<file path="config.mk">
export PLATFORM = asap7
export DESIGN_NAME = motoro3_deadtime_gate_flat
export DESIGN_NICKNAME = d
export VERILOG_FILES = /design/src/rtl/motoro3_deadtime_gate_if.sv /design/src/rtl/motoro3_deadtime_gate.sv /design/src/flat_wrapper.sv
export SDC_FILE = /design/constraint.sdc
export NUM_CORES = 1
export LEC_CHECK = 0
export BUFFER_PORTS_ARGS = -buffer_cell BUFx4_ASAP7_75t_R
export CELL_PAD_IN_SITES_DETAIL_PLACEMENT = 2
export CELL_PAD_IN_SITES_GLOBAL_PLACEMENT = 2
export CORE_MARGIN = 1
export CORE_UTILIZATION = 39
export CORNER = TC
export CTS_CLUSTER_SIZE = 8
export DETAILED_ROUTE_END_ITERATION = 10
export GPL_TIMING_DRIVEN = 0
export PLACE_DENSITY_LB_ADDON = 0.1
export SLEW_MARGIN = 0
export SYNTH_ARGS = -nofsm -noshare
export SYNTH_HDL_FRONTEND = slang
export SYNTH_SLANG_ARGS = --single-unit
export TNS_END_PERCENT = 20
</file>
<file path="constraint.sdc">
# times in ps, capacitances in fF
create_clock -name clk -period 310 [get_ports clk]
set_input_delay 31 -clock clk [delete_from_list [all_inputs] [get_ports clk]]
set_output_delay 31 -clock clk [all_outputs]
set_load 10 [all_outputs]
</file>
<file path="src/rtl/motoro3_deadtime_gate_if.sv">
// rtl/motoro3_deadtime_gate_if.sv - request/gate-drive bundle between commutation logic and motoro3_deadtime_gate
interface motoro3_deadtime_gate_if #(
    parameter int DT_W = 8
);
    logic [1:0]      reqA;
    logic [1:0]      reqB;
    logic [1:0]      reqC;
    logic [DT_W-1:0] dtCycles;
    logic            flt;
    logic            fltClr;
    logic            aH;
    logic            aL;
    logic            bH;
    logic            bL;
    logic            cH;
    logic            cL;
    logic            fltLatched;
    logic            reqErr;
    logic            busy;

    modport master (
        output reqA, reqB, reqC, dtCycles, flt, fltClr,
        input  aH, aL, bH, bL, cH, cL, fltLatched, reqErr, busy
    );

    modport slave (
        input  reqA, reqB, reqC, dtCycles, flt, fltClr,
        output aH, aL, bH, bL, cH, cL, fltLatched, reqErr, busy
    );
endinterface

</file>
<file path="src/rtl/motoro3_deadtime_gate.sv">
// rtl/motoro3_deadtime_gate.sv - three-phase gate drive with dead-time insertion, fault latch and sticky request error
// Optional minimum on-time enforcement is enabled by defining MOTORO3_DT_MIN_ON_EN.
module motoro3_deadtime_gate #(
`ifdef MOTORO3_DT_MIN_ON_EN
    parameter int MIN_ON = 4,
`endif
    parameter int DT_W   = 8
) (
    input  logic                   clk,
    input  logic                   rst,
    motoro3_deadtime_gate_if.slave gate
);
    typedef enum logic [1:0] {
        ST_OFF = 2'd0,
        ST_HI  = 2'd1,
        ST_LO  = 2'd2
    } state_e;

    localparam logic [1:0] REQ_HI  = 2'b10;
    localparam logic [1:0] REQ_LO  = 2'b01;
    localparam logic [1:0] REQ_ILL = 2'b11;

    logic [1:0]      req [3];
    state_e          state_q [3];
    state_e          state_d [3];
    logic [DT_W-1:0] cnt_q [3];
    logic [DT_W-1:0] cnt_d [3];
    logic            flt_latched_q;
    logic            flt_latched_d;
    logic            req_err_q;
    logic            req_err_d;
    logic            force_off;
    logic [2:0]      leave_ok;
    logic [2:0]      drv_h;
    logic [2:0]      drv_l;
    logic [2:0]      pend;

    assign req[0]    = gate.reqA;
    assign req[1]    = gate.reqB;
    assign req[2]    = gate.reqC;
    // The raw fault input forces OFF on the very next edge, before the latch itself is visible.
    assign force_off = gate.flt | flt_latched_q;

    always_ff @(posedge clk) begin
        if (rst) begin
            for (int i = 0; i < 3; i++) begin
                state_q[i] <= ST_OFF;
                cnt_q[i]   <= '0;
            end
            flt_latched_q <= 1'b0;
            req_err_q     <= 1'b0;
        end else begin
            for (int i = 0; i < 3; i++) begin
                state_q[i] <= state_d[i];
                cnt_q[i]   <= cnt_d[i];
            end
            flt_latched_q <= flt_latched_d;
            req_err_q     <= req_err_d;
        end
    end

`ifdef MOTORO3_DT_MIN_ON_EN
    localparam int ON_W = (MIN_ON > 1) ? $clog2(MIN_ON) : 1;

    logic [ON_W-1:0] on_tmr_q [3];
    logic [ON_W-1:0] on_tmr_d [3];

    always_ff @(posedge clk) begin
        if (rst) begin
            for (int i = 0; i < 3; i++) begin
                on_tmr_q[i] <= '0;
            end
        end else begin
            for (int i = 0; i < 3; i++) begin
                on_tmr_q[i] <= on_tmr_d[i];
            end
        end
    end

    // Timer sits at zero while OFF, so it starts from zero on every entry to HI or LO.
    always_comb begin
        for (int i = 0; i < 3; i++) begin
            on_tmr_d[i] = on_tmr_q[i];
            leave_ok[i] = int'(on_tmr_q[i]) >= (MIN_ON - 1);
            if (state_q[i] == ST_OFF) begin
                on_tmr_d[i] = '0;
            end else if (!leave_ok[i]) begin
                on_tmr_d[i] = on_tmr_q[i] + ON_W'(1);
            end
        end
    end
`else
    assign leave_ok = 3'b111;
`endif

    always_comb begin
        flt_latched_d = flt_latched_q;
        req_err_d     = req_err_q;
        if (gate.fltClr && !gate.flt) begin
            flt_latched_d = 1'b0;
            req_err_d     = 1'b0;
        end
        if (gate.flt) begin
            flt_latched_d = 1'b1;
        end
        for (int i = 0; i < 3; i++) begin
            if (req[i] == REQ_ILL) begin
                req_err_d = 1'b1;
            end
        end

        for (int i = 0; i < 3; i++) begin
            state_d[i] = state_q[i];
            cnt_d[i]   = cnt_q[i];
            if (force_off) begin
                state_d[i] = ST_OFF;
                cnt_d[i]   = '0;
            end else begin
                case (state_q[i])
                    ST_OFF: begin
                        if (cnt_q[i] != '1) begin
                            cnt_d[i] = cnt_q[i] + DT_W'(1);
                        end
                        if (cnt_q[i] >= gate.dtCycles) begin
                            if (req[i] == REQ_HI) begin
                                state_d[i] = ST_HI;
                            end else if (req[i] == REQ_LO) begin
                                state_d[i] = ST_LO;
                            end
                        end
                    end
                    ST_HI: begin
                        if (req[i] != REQ_HI && leave_ok[i]) begin
                            state_d[i] = ST_OFF;
                            cnt_d[i]   = '0;
                        end
                    end
                    ST_LO: begin
                        if (req[i] != REQ_LO && leave_ok[i]) begin
                            state_d[i] = ST_OFF;
                            cnt_d[i]   = '0;
                        end
                    end
                    default: begin
                        state_d[i] = ST_OFF;
                        cnt_d[i]   = '0;
                    end
                endcase
            end
        end
    end

    always_comb begin
        drv_h = '0;
        drv_l = '0;
        pend  = '0;
        for (int i = 0; i < 3; i++) begin
            drv_h[i] = (state_q[i] == ST_HI);
            drv_l[i] = (state_q[i] == ST_LO);
            pend[i]  = (state_q[i] == ST_OFF) && ((req[i] == REQ_HI) || (req[i] == REQ_LO));
        end
    end

    assign gate.aH         = drv_h[0];
    assign gate.aL         = drv_l[0];
    assign gate.bH         = drv_h[1];
    assign gate.bL         = drv_l[1];
    assign gate.cH         = drv_h[2];
    assign gate.cL         = drv_l[2];
    assign gate.fltLatched = flt_latched_q;
    assign gate.reqErr     = req_err_q;
    assign gate.busy       = |pend;

    always_ff @(posedge clk) begin
        if (!rst) begin
            assert ((drv_h & drv_l) == 3'b000);
        end
    end
endmodule

</file>
<file path="src/flat_wrapper.sv">
// flat-port wrapper written by rule: the top's interface ports become plain ports
module motoro3_deadtime_gate_flat 
#(

    parameter int DT_W   = 8
)
  (clk, rst, gate_reqA, gate_reqB, gate_reqC, gate_dtCycles, gate_flt, gate_fltClr, gate_aH, gate_aL, gate_bH, gate_bL, gate_cH, gate_cL, gate_fltLatched, gate_reqErr, gate_busy);
  motoro3_deadtime_gate_if #(.DT_W(DT_W)) gate_i ();
  input  logic clk;
  input  logic rst;
  input wire logic [$bits(gate_i.reqA)-1:0] gate_reqA;
  input wire logic [$bits(gate_i.reqB)-1:0] gate_reqB;
  input wire logic [$bits(gate_i.reqC)-1:0] gate_reqC;
  input wire logic [$bits(gate_i.dtCycles)-1:0] gate_dtCycles;
  input wire logic [$bits(gate_i.flt)-1:0] gate_flt;
  input wire logic [$bits(gate_i.fltClr)-1:0] gate_fltClr;
  output wire logic [$bits(gate_i.aH)-1:0] gate_aH;
  output wire logic [$bits(gate_i.aL)-1:0] gate_aL;
  output wire logic [$bits(gate_i.bH)-1:0] gate_bH;
  output wire logic [$bits(gate_i.bL)-1:0] gate_bL;
  output wire logic [$bits(gate_i.cH)-1:0] gate_cH;
  output wire logic [$bits(gate_i.cL)-1:0] gate_cL;
  output wire logic [$bits(gate_i.fltLatched)-1:0] gate_fltLatched;
  output wire logic [$bits(gate_i.reqErr)-1:0] gate_reqErr;
  output wire logic [$bits(gate_i.busy)-1:0] gate_busy;
  assign gate_i.reqA = gate_reqA;
  assign gate_i.reqB = gate_reqB;
  assign gate_i.reqC = gate_reqC;
  assign gate_i.dtCycles = gate_dtCycles;
  assign gate_i.flt = gate_flt;
  assign gate_i.fltClr = gate_fltClr;
  assign gate_aH = gate_i.aH;
  assign gate_aL = gate_i.aL;
  assign gate_bH = gate_i.bH;
  assign gate_bL = gate_i.bL;
  assign gate_cH = gate_i.cH;
  assign gate_cL = gate_i.cL;
  assign gate_fltLatched = gate_i.fltLatched;
  assign gate_reqErr = gate_i.reqErr;
  assign gate_busy = gate_i.busy;
  motoro3_deadtime_gate #(.DT_W(DT_W)) u_core (.clk(clk), .rst(rst), .gate(gate_i));
endmodule
</file>
[After elaboration in Yosys (flattened, before gate mapping)]
Memory sizes are Yosys's and may differ from the RTL's.
Index checks and enable logic that the tools add are counted.
Operators by class
  bitwise operators: 7
  multiplexer cells: 50
  $lt $le $gt $ge: 3
  add/subtract/negate cells: 3
  reduce and logical (&&, ||, !) cells: 14
  equality and inequality tests: 24
Operators with widths (count)
  2-to-1 mux 8 bit: 15
  case mux 8 bit (3 select lines): 3
  2-to-1 mux 2 bit: 21
  adder 8 x 1 -> 8 bit, second input constant: 3
  >= comparator 8 bit: 3
  != test 8 bit, second input constant: 3
  equality test 2 bit, second input constant: 9
  case mux 2 bit (3 select lines): 3
  equality test 2 x 1 -> 1 bit, second input constant: 6
  2-to-1 mux 1 bit: 8
  OR 1 bit: 7
  logical NOT 2 bit: 3
  != test 2 x 1 -> 1 bit, second input constant: 3
  != test 2 bit, second input constant: 3
  logical AND 1 bit: 4
  nonzero test 4 bit: 1
  logical OR 1 bit: 3
  OR reduction 3 bit: 1
  nonzero test 2 bit: 1
  logical NOT 1 bit: 1
Storage, ports and cells
  bits of input ports: 18
  RAM bits: 30
  register bits: 2
  memories: 2
  output and inout bits: 9
  logic and storage cells: 105
Memory list
  u_core.cnt_q: depth 3, width 8, rd ports 3, clocked after memory_dff 0, wr ports 3, RTL line motoro3_deadtime_gate.sv:26  | logic [DT_W-1:0] cnt_q [3];
  u_core.state_q: depth 3, width 2, rd ports 3, clocked after memory_dff 0, wr ports 3, RTL line motoro3_deadtime_gate.sv:24  | state_e state_q [3];

[Longest topological paths before layout]
Gate-level depths: netlist of the first run.
  depth after elaboration: 7
  gate-level depth with buffers: 7
  mapped depth without buffers: 5

[Worst setup path after synthesis of the first run]
No wires, ideal clock.
  path kind: register to register
  start: mem u_core.cnt_q[1][2], in the netlist u_core.cnt_q[0][10]
  end: mem u_core.cnt_q[1][1], in the netlist u_core.cnt_q[0][9]
  arrival: 266.7 ps
  period minus slack after synthesis: 287.0 ps
  data required time: 289.7 ps
  path slack: 23.0 ps
  cell stages (with the launch flop): 7
  buffers on the path: 1
  library setup time: 20.3 ps
  path through: DFFHQNx1 -> OR4x1 -> OR4x1 -> OA211x2 -> BUFx6f -> NAND2x1 -> AO32x2
RTL lines (RTL line)
  start: declaration: motoro3_deadtime_gate.sv:26

==> run summary, run 1 <==
Result of the run - finished, final reports clean
Dpl hpwl - 583 um
Setup repair after global routing missed its margin - false
LEAKAGE - 35.2 nW
Total of flip-flops plus latches after synthesis - 32
Fraction of layout instances using a drive strength above 1 - 42.3%
Cell area after technology mapping - 32.8 um^2
Number of unique standard cell types used by synthesis - 34
Vias per cell - 7.04
Number of resized instances in the post-cts repair step - 0
Pin count of the biggest net entering global routing - 11
CP Launch Type - flop
Crit path launch - u_core.cnt_q[0][11]
Number of cells produced by synthesis - 258
Cell type with the largest total area after synthesis - DFFHQNx1_ASAP7_75t_R
Total power - 236 uW
Overflow after GRT - 0
Post-Syn Nets - 276
Hold path startpoint - gate_flt
Final weighted congestion in routability-driven placement - 0.527
Time the final worst path needs with I/O delays and setup - 300 ps
R2R setup slack - 10 ps
Global-route wire length before repair - 1210 um
Worst Path Required - 354 ps
Num CTS Buffers - 5
Via count of the first global-routing pass - 2540
Yosys warns - 3
Wirelength, routed - 752 um
Clock sink count - 32
Final-layout worst hold slack - 6.15 ps
Number of failing setup endpoints in the final timing report - 0
Clock slew at reported path FFs - 34 ps
Number of hold violations in the final report - 0
Post-synth top area share - 28.5%
Classification of the worst setup path - reg2reg
Final std cell area, no fill - 38.0 um^2
Cell row count - 33
Max Slew Vio Count - 0
Core box area - 81.3 um^2
I/O Pins - 27
Nets@finish - 310
Syn avg cell area - 0.127 um^2
Worst hold path cell count - 2
Part of the cycle the worst path needs - 96.8%
DIE HEIGHT - 11.2 um
Setup TNS Final - 0 ps
Part of the Yosys area used for sequential elements - 28.5%
Rel. slew slack - 78.8%
Starting density of the core - 40.3%
CTS tree - built
Cell area power density - 6200 nW/um^2
Number of maximum-capacitance violations - 0
R2r endpoint - u_core.cnt_q[0][9]
Commonest non-fill, non-tap cells in the layout - DFFHQNx1_ASAP7_75t_R, INVx1_ASAP7_75t_R, BUFx4_ASAP7_75t_R
Length in cells of the worst reg-to-reg path - 6
Clock insertion delay at the later pin of the skew report - 52 ps
Total vias in the final route - 2527
Average wire length per cell after detail routing - 2.09 um
Die Outline Area - 125 um^2
Most frequently used flop master after synthesis - DFFHQNx1_ASAP7_75t_R
CTS H-tree lvls - 2
Gr usage total - 7.70%
Max rail drop VDD - 0.00144 V
Starting DRC count in detailed routing - 35
Area of placed instances - 37.0 um^2
Drc violations - 0
Type of destination of the critical path - flop
Worst Hold Endpoint - u_core.gate.fltLatched
Syn-to-layout area delta - 16.0%
Hold Crit Class - in2reg
Horizontal extent of the die - 11.2 um
Antenna diodes - 0
Ranking of synthesized cells by area - DFFHQNx1_ASAP7_75t_R, OA21x2_ASAP7_75t_R, XNOR2x2_ASAP7_75t_R
Final core occ - 46.8%
Maximum number of buffers from clock root to sink - 2
Worst Max-Slew Pin Slew - 67.8 ps
Detail Route Antenna Nets - 0
Biggest fanout along the worst timing path - 7
Maximum frequency from static timing analysis - 3.33 GHz
Router iterations before antenna repair - 4
Clock Skews - 5.26 ps
Leading cell type in the layout, fill and taps excluded - DFFHQNx1_ASAP7_75t_R
Worst EP arrival - 344 ps
Proportion of synthesized flip-flops having asynchronous set or reset - 0%
Worst reg2reg startpoint - u_core.cnt_q[0][11]
Quantity of I/O buffers inserted on ports - 23
Root Buffer - BUFx2_ASAP7_75t_R
## how the worst max path moves through the flow
stage | slack, ps | to
6_report | 10 | u_core.cnt_q[0][9]
3_3_place_gp | 7 | u_core.cnt_q[0][9]
2_1_floorplan | 23 | u_core.cnt_q[0][9]
4_1_cts | 5 | u_core.cnt_q[0][9]
5_1_grt | 1 | u_core.cnt_q[0][9]
3_5_place_dp | 4 | u_core.cnt_q[0][9]
## sequential cells by signal, summed over array words and instances (netlist names)
| register | count |
|---|---|
| u_core.cnt_q | 24 |
| u_core.state_q | 6 |
| u_core.gate.reqErr | 1 |
| u_core.gate.fltLatched | 1 |
## critical path, cell delays in order (launching register included)
cell and delay [ps]:
DFFHQNx1_ASAP7_75t_R 71, OR4x1_ASAP7_75t_R 59, OR4x1_ASAP7_75t_R 56, OA211x2_ASAP7_75t_R 39
BUFx6f_ASAP7_75t_R 23, NAND2x1_ASAP7_75t_R 13, AO32x2_ASAP7_75t_R 28
## per-layer routing
metal | part of all wire, % | vias to the layer above | wire, um | GRT usage (%)
M7 | 0 | - | 0 | 0
M6 | 0 | 0 | 0 | 0
M5 | 2.8 | 0 | 21 | 1.96
M4 | 3.3 | 26 | 25 | 1.85
M3 | 51 | 66 | 386 | 16.5
M2 | 42 | 1423 | 317 | 16.7
M1 | - | 1012 | - | -
## synth_stat cells, drive strengths merged, types with 2 or more instances
cell type,number
DFFHQN,32
OA221,2
NAND2,15
XOR2,3
AO21,5
AOI221,3
AND4,9
OR5,5
NOR2,7
OAI22,2
AO222,2
XNOR2,12
AND2,12
OR3,11
OR4,18
AOI21,8
AOI22,3
BUF,10
AND3,9
AO22,3
AOI211,3
OA22,3
OA211,5
OR2,9
MAJ,9
INV,27
OAI21,8
OA21,19
## report_power, final
part           leakage, nW  switching, mW  total [mW]  internal [mW]
Combinational         27.5         0.0197      0.0389         0.0192
Sequential            7.04        0.00207       0.125          0.123
Clock                0.614         0.0436      0.0721         0.0285
Total                 35.2         0.0653       0.236          0.170
## kinds of logic (layout without fill, tap and decap cells)
group	count (synthesis)	in the layout	share of synthesized area, %
AND/OR/NAND/NOR	97	97	28.0
adder cells (fa/ha/maj)	9	9	3.60
flip-flops	32	32	28.5
buffers and inverters	37	72	6.05
XOR/XNOR	15	15	7.34
AO/OA/AOI/OAI	68	68	26.5
## timing repair
item,CTS,global route
hold buffers,0,0
setup buffers,0,4
setup endpoints to repair,0,2
## stage by stage
| stage | setup slack (ps) | instances |
|---|---|---|
| after global placement | 6.85 | 347 |
| final | 9.96 | 359 |
| after global routing | 1.04 | 359 |
| after CTS | 5.45 | 355 |
| after detailed placement | 3.92 | 347 |
| after floorplan | 23.0 | 258 |
## layout make-up
type	count	area [um^2]
clock buffers	8	0.627
repair buffers	27	2.70
plain buffers	10	0.802
flip-flops and latches	32	9.33
inverters	27	1.18
well taps	66	1.92
fillers	547	43.3
multi-input cells	189	21.5
Note: power is estimated with default switching activity, not from simulation.
==> run 2: changes to the inputs <==
CORE_UTILIZATION = 40   (was 39)
CTS_BUF_LIST = BUFx8_ASAP7_75t_R   (was default)
==> run 2 against run 1 <==
  * Design area increased by 0.42%
  * Wire length increased by 0.40%
  * Critical path depth unchanged
  * First-iteration DRC count increased by 31%
==> run summary, run 2 (synthesis gave the netlist of run 1 again) <==
Fill cell count - 546
Gr usage total - 7.82%
Vias per cell - 7.07
Classification of the worst setup path - reg2reg
Starting DRC count in detailed routing - 46
Starting density of the core - 40.8%
Wirelength, routed - 755 um
Setup repair after global routing missed its margin - false
Top flop regs - u_core.cnt_q: 24 flops, u_core.state_q: 6 flops
Clock network fraction of design power - 40.5%
Router iterations before antenna repair - 4
Quantity of I/O buffers inserted on ports - 23
Root Buffer - BUFx8_ASAP7_75t_R
Part of the cycle the worst path needs - 96.2%
Core box area - 80.4 um^2
Time the final worst path needs with I/O delays and setup - 298 ps
Fraction of layout instances using a drive strength above 1 - 40.8%
Final weighted congestion in routability-driven placement - 0.526
Number of maximum-capacitance violations - 0
I/O Pins - 27
CP Launch Type - flop
Worst Path Required - 347 ps
Setup TNS Final - 0 ps
Largest stage delay on the critical path - 69 ps
Total power - 276 uW
Maximum frequency from static timing analysis - 3.35 GHz
Sw Ratio - 24.2%
Fraction of power consumed by combinational cells - 13.7%
Total vias in the final route - 2510
Die Outline Area - 122 um^2
Flip-flop count of the largest register after layout - 24
Clock sink count - 32
Hold Crit Class - in2reg
CTS H-tree lvls - 2
Rel. slew slack - 78.2%
Syn-to-layout area delta - 16.5%
Cell area power density - 7240 nW/um^2
Worst EP arrival - 335 ps
Clock Skews - 1.80 ps
Drc violations - 0
Global-route wire length before repair - 1230 um
Detail Route Antenna Nets - 0
DIE HEIGHT - 11.1 um
Number of failing setup endpoints in the final timing report - 0
LEAKAGE - 35.4 nW
Horizontal extent of the die - 11.1 um
Worst Max-Slew Pin Slew - 69.8 ps
Result of the run - finished, final reports clean
R2R setup slack - 12 ps
Post-CTS setup buffer count - 0
Leading cell type in the layout, fill and taps excluded - DFFHQNx1_ASAP7_75t_R
CTS tree - built
Top cell by count, worst path - OR4x1_ASAP7_75t_R
Switching Power - 66.8 uW
Num CTS Buffers - 5
Clock insertion delay at the later pin of the skew report - 47 ps
Cell row count - 33
Number of hold violations in the final report - 0
Register share of total power - 45.8%
Top reg by flops - u_core.cnt_q
Antenna diodes - 0
Cell-by-cell trace of the critical path - OR4x1 > OR4x1 > OA211x2 > BUFx6f > NAND2x1 > AO32x2
Maximum number of buffers from clock root to sink - 2
Number of resized instances in the post-cts repair step - 0
Internal power summed over all cells - 210 uW
Type of destination of the critical path - flop
Standard cell with the maximum stage delay on the critical path - DFFHQNx1_ASAP7_75t_R
Total of hold buffers inserted after clock tree synthesis - 0
Dpl hpwl - 581 um
Overflow after GRT - 0
Commonest non-fill, non-tap cells in the layout - DFFHQNx1_ASAP7_75t_R, INVx1_ASAP7_75t_R, BUFx4_ASAP7_75t_R
Via count of the first global-routing pass - 2518
Max rail drop VDD - 0.00192 V
Average wire length per cell after detail routing - 2.13 um
Max Slew Vio Count - 0
Nets@finish - 306
Pin count of the biggest net entering global routing - 11
Clock slew at reported path FFs - 15 ps
Biggest fanout along the worst timing path - 7
## run 2: changes by cell type in the layout (fill, tap and decap cells not counted), sizes merged
cell / before / now
INV: 27 / 29
BUF: 45 / 39
## run 2: metrics by stage
stage / hold slack (ps) / instance area (um^2) / util (%) / setup slack, ps / cells
2_1_floorplan: 41.8 / 32.8 / - / 23.0 / 258
3_3_place_gp: 59.9 / 37.0 / 46.1 / 7.88 / 347
3_5_place_dp: 60.0 / 37.0 / 46.1 / 7.01 / 347
4_1_cts: 16.8 / 38.2 / 47.5 / 11.7 / 355
5_1_grt: 16.0 / 38.2 / 47.5 / 3.61 / 355
6_report: 17.1 / 38.2 / 47.5 / 11.8 / 355
## run 2: power by group through the flow
stage               sequential (mW)  clock (mW)  combinational [mW]
floorplan                     0.130           0              0.0257
detailed placement            0.130           0              0.0381
global placement              0.130           0              0.0377
CTS                           0.127       0.113              0.0382
global route                  0.127       0.118              0.0397
finish                        0.127       0.112              0.0378
## run 2: final cells by class
cell class | instances | area (um^2) | share of cell area, %
inverters | 27 | 1.18 | 3.09
flip-flops and latches | 32 | 9.33 | 24.4
well taps | 66 | 1.92 | 5.04
multi-input cells | 189 | 21.5 | 56.2
plain buffers | 10 | 0.802 | 2.10
clock inverters | 2 | 0.0875 | 0.229
repair buffers | 23 | 2.35 | 6.15
clock buffers | 6 | 1.05 | 2.75
## run 2: worst paths after layout
path | startpoint | end | cells after the start
hold reg to reg | u_core.cnt_q[0][19] | u_core.cnt_q[0][19] | 1
hold / removal | gate_flt | u_core.gate.fltLatched | 2
setup / recovery | u_core.cnt_q[0][10] | u_core.cnt_q[0][9] | 6
setup reg to reg | u_core.cnt_q[0][10] | u_core.cnt_q[0][9] | 6
## run 2: layer usage
layer  vias to the layer above  global-route usage, %  wire length, um
M7                           -                      0                0
M6                           0                      0                0
M5                           0                   1.71               13
M4                          15                   1.77               39
M3                          82                   16.0              374
M2                        1409                   18.4              327
M1                        1004                      -                -
## run 2: critical path, delay by kind of cell, from the launching register on
kind                   cells  cell delay, ps
AO/OA/AOI/OAI              2              67
buffers and inverters      1              23
flip-flops                 1              69
AND/OR/NAND/NOR            3             127
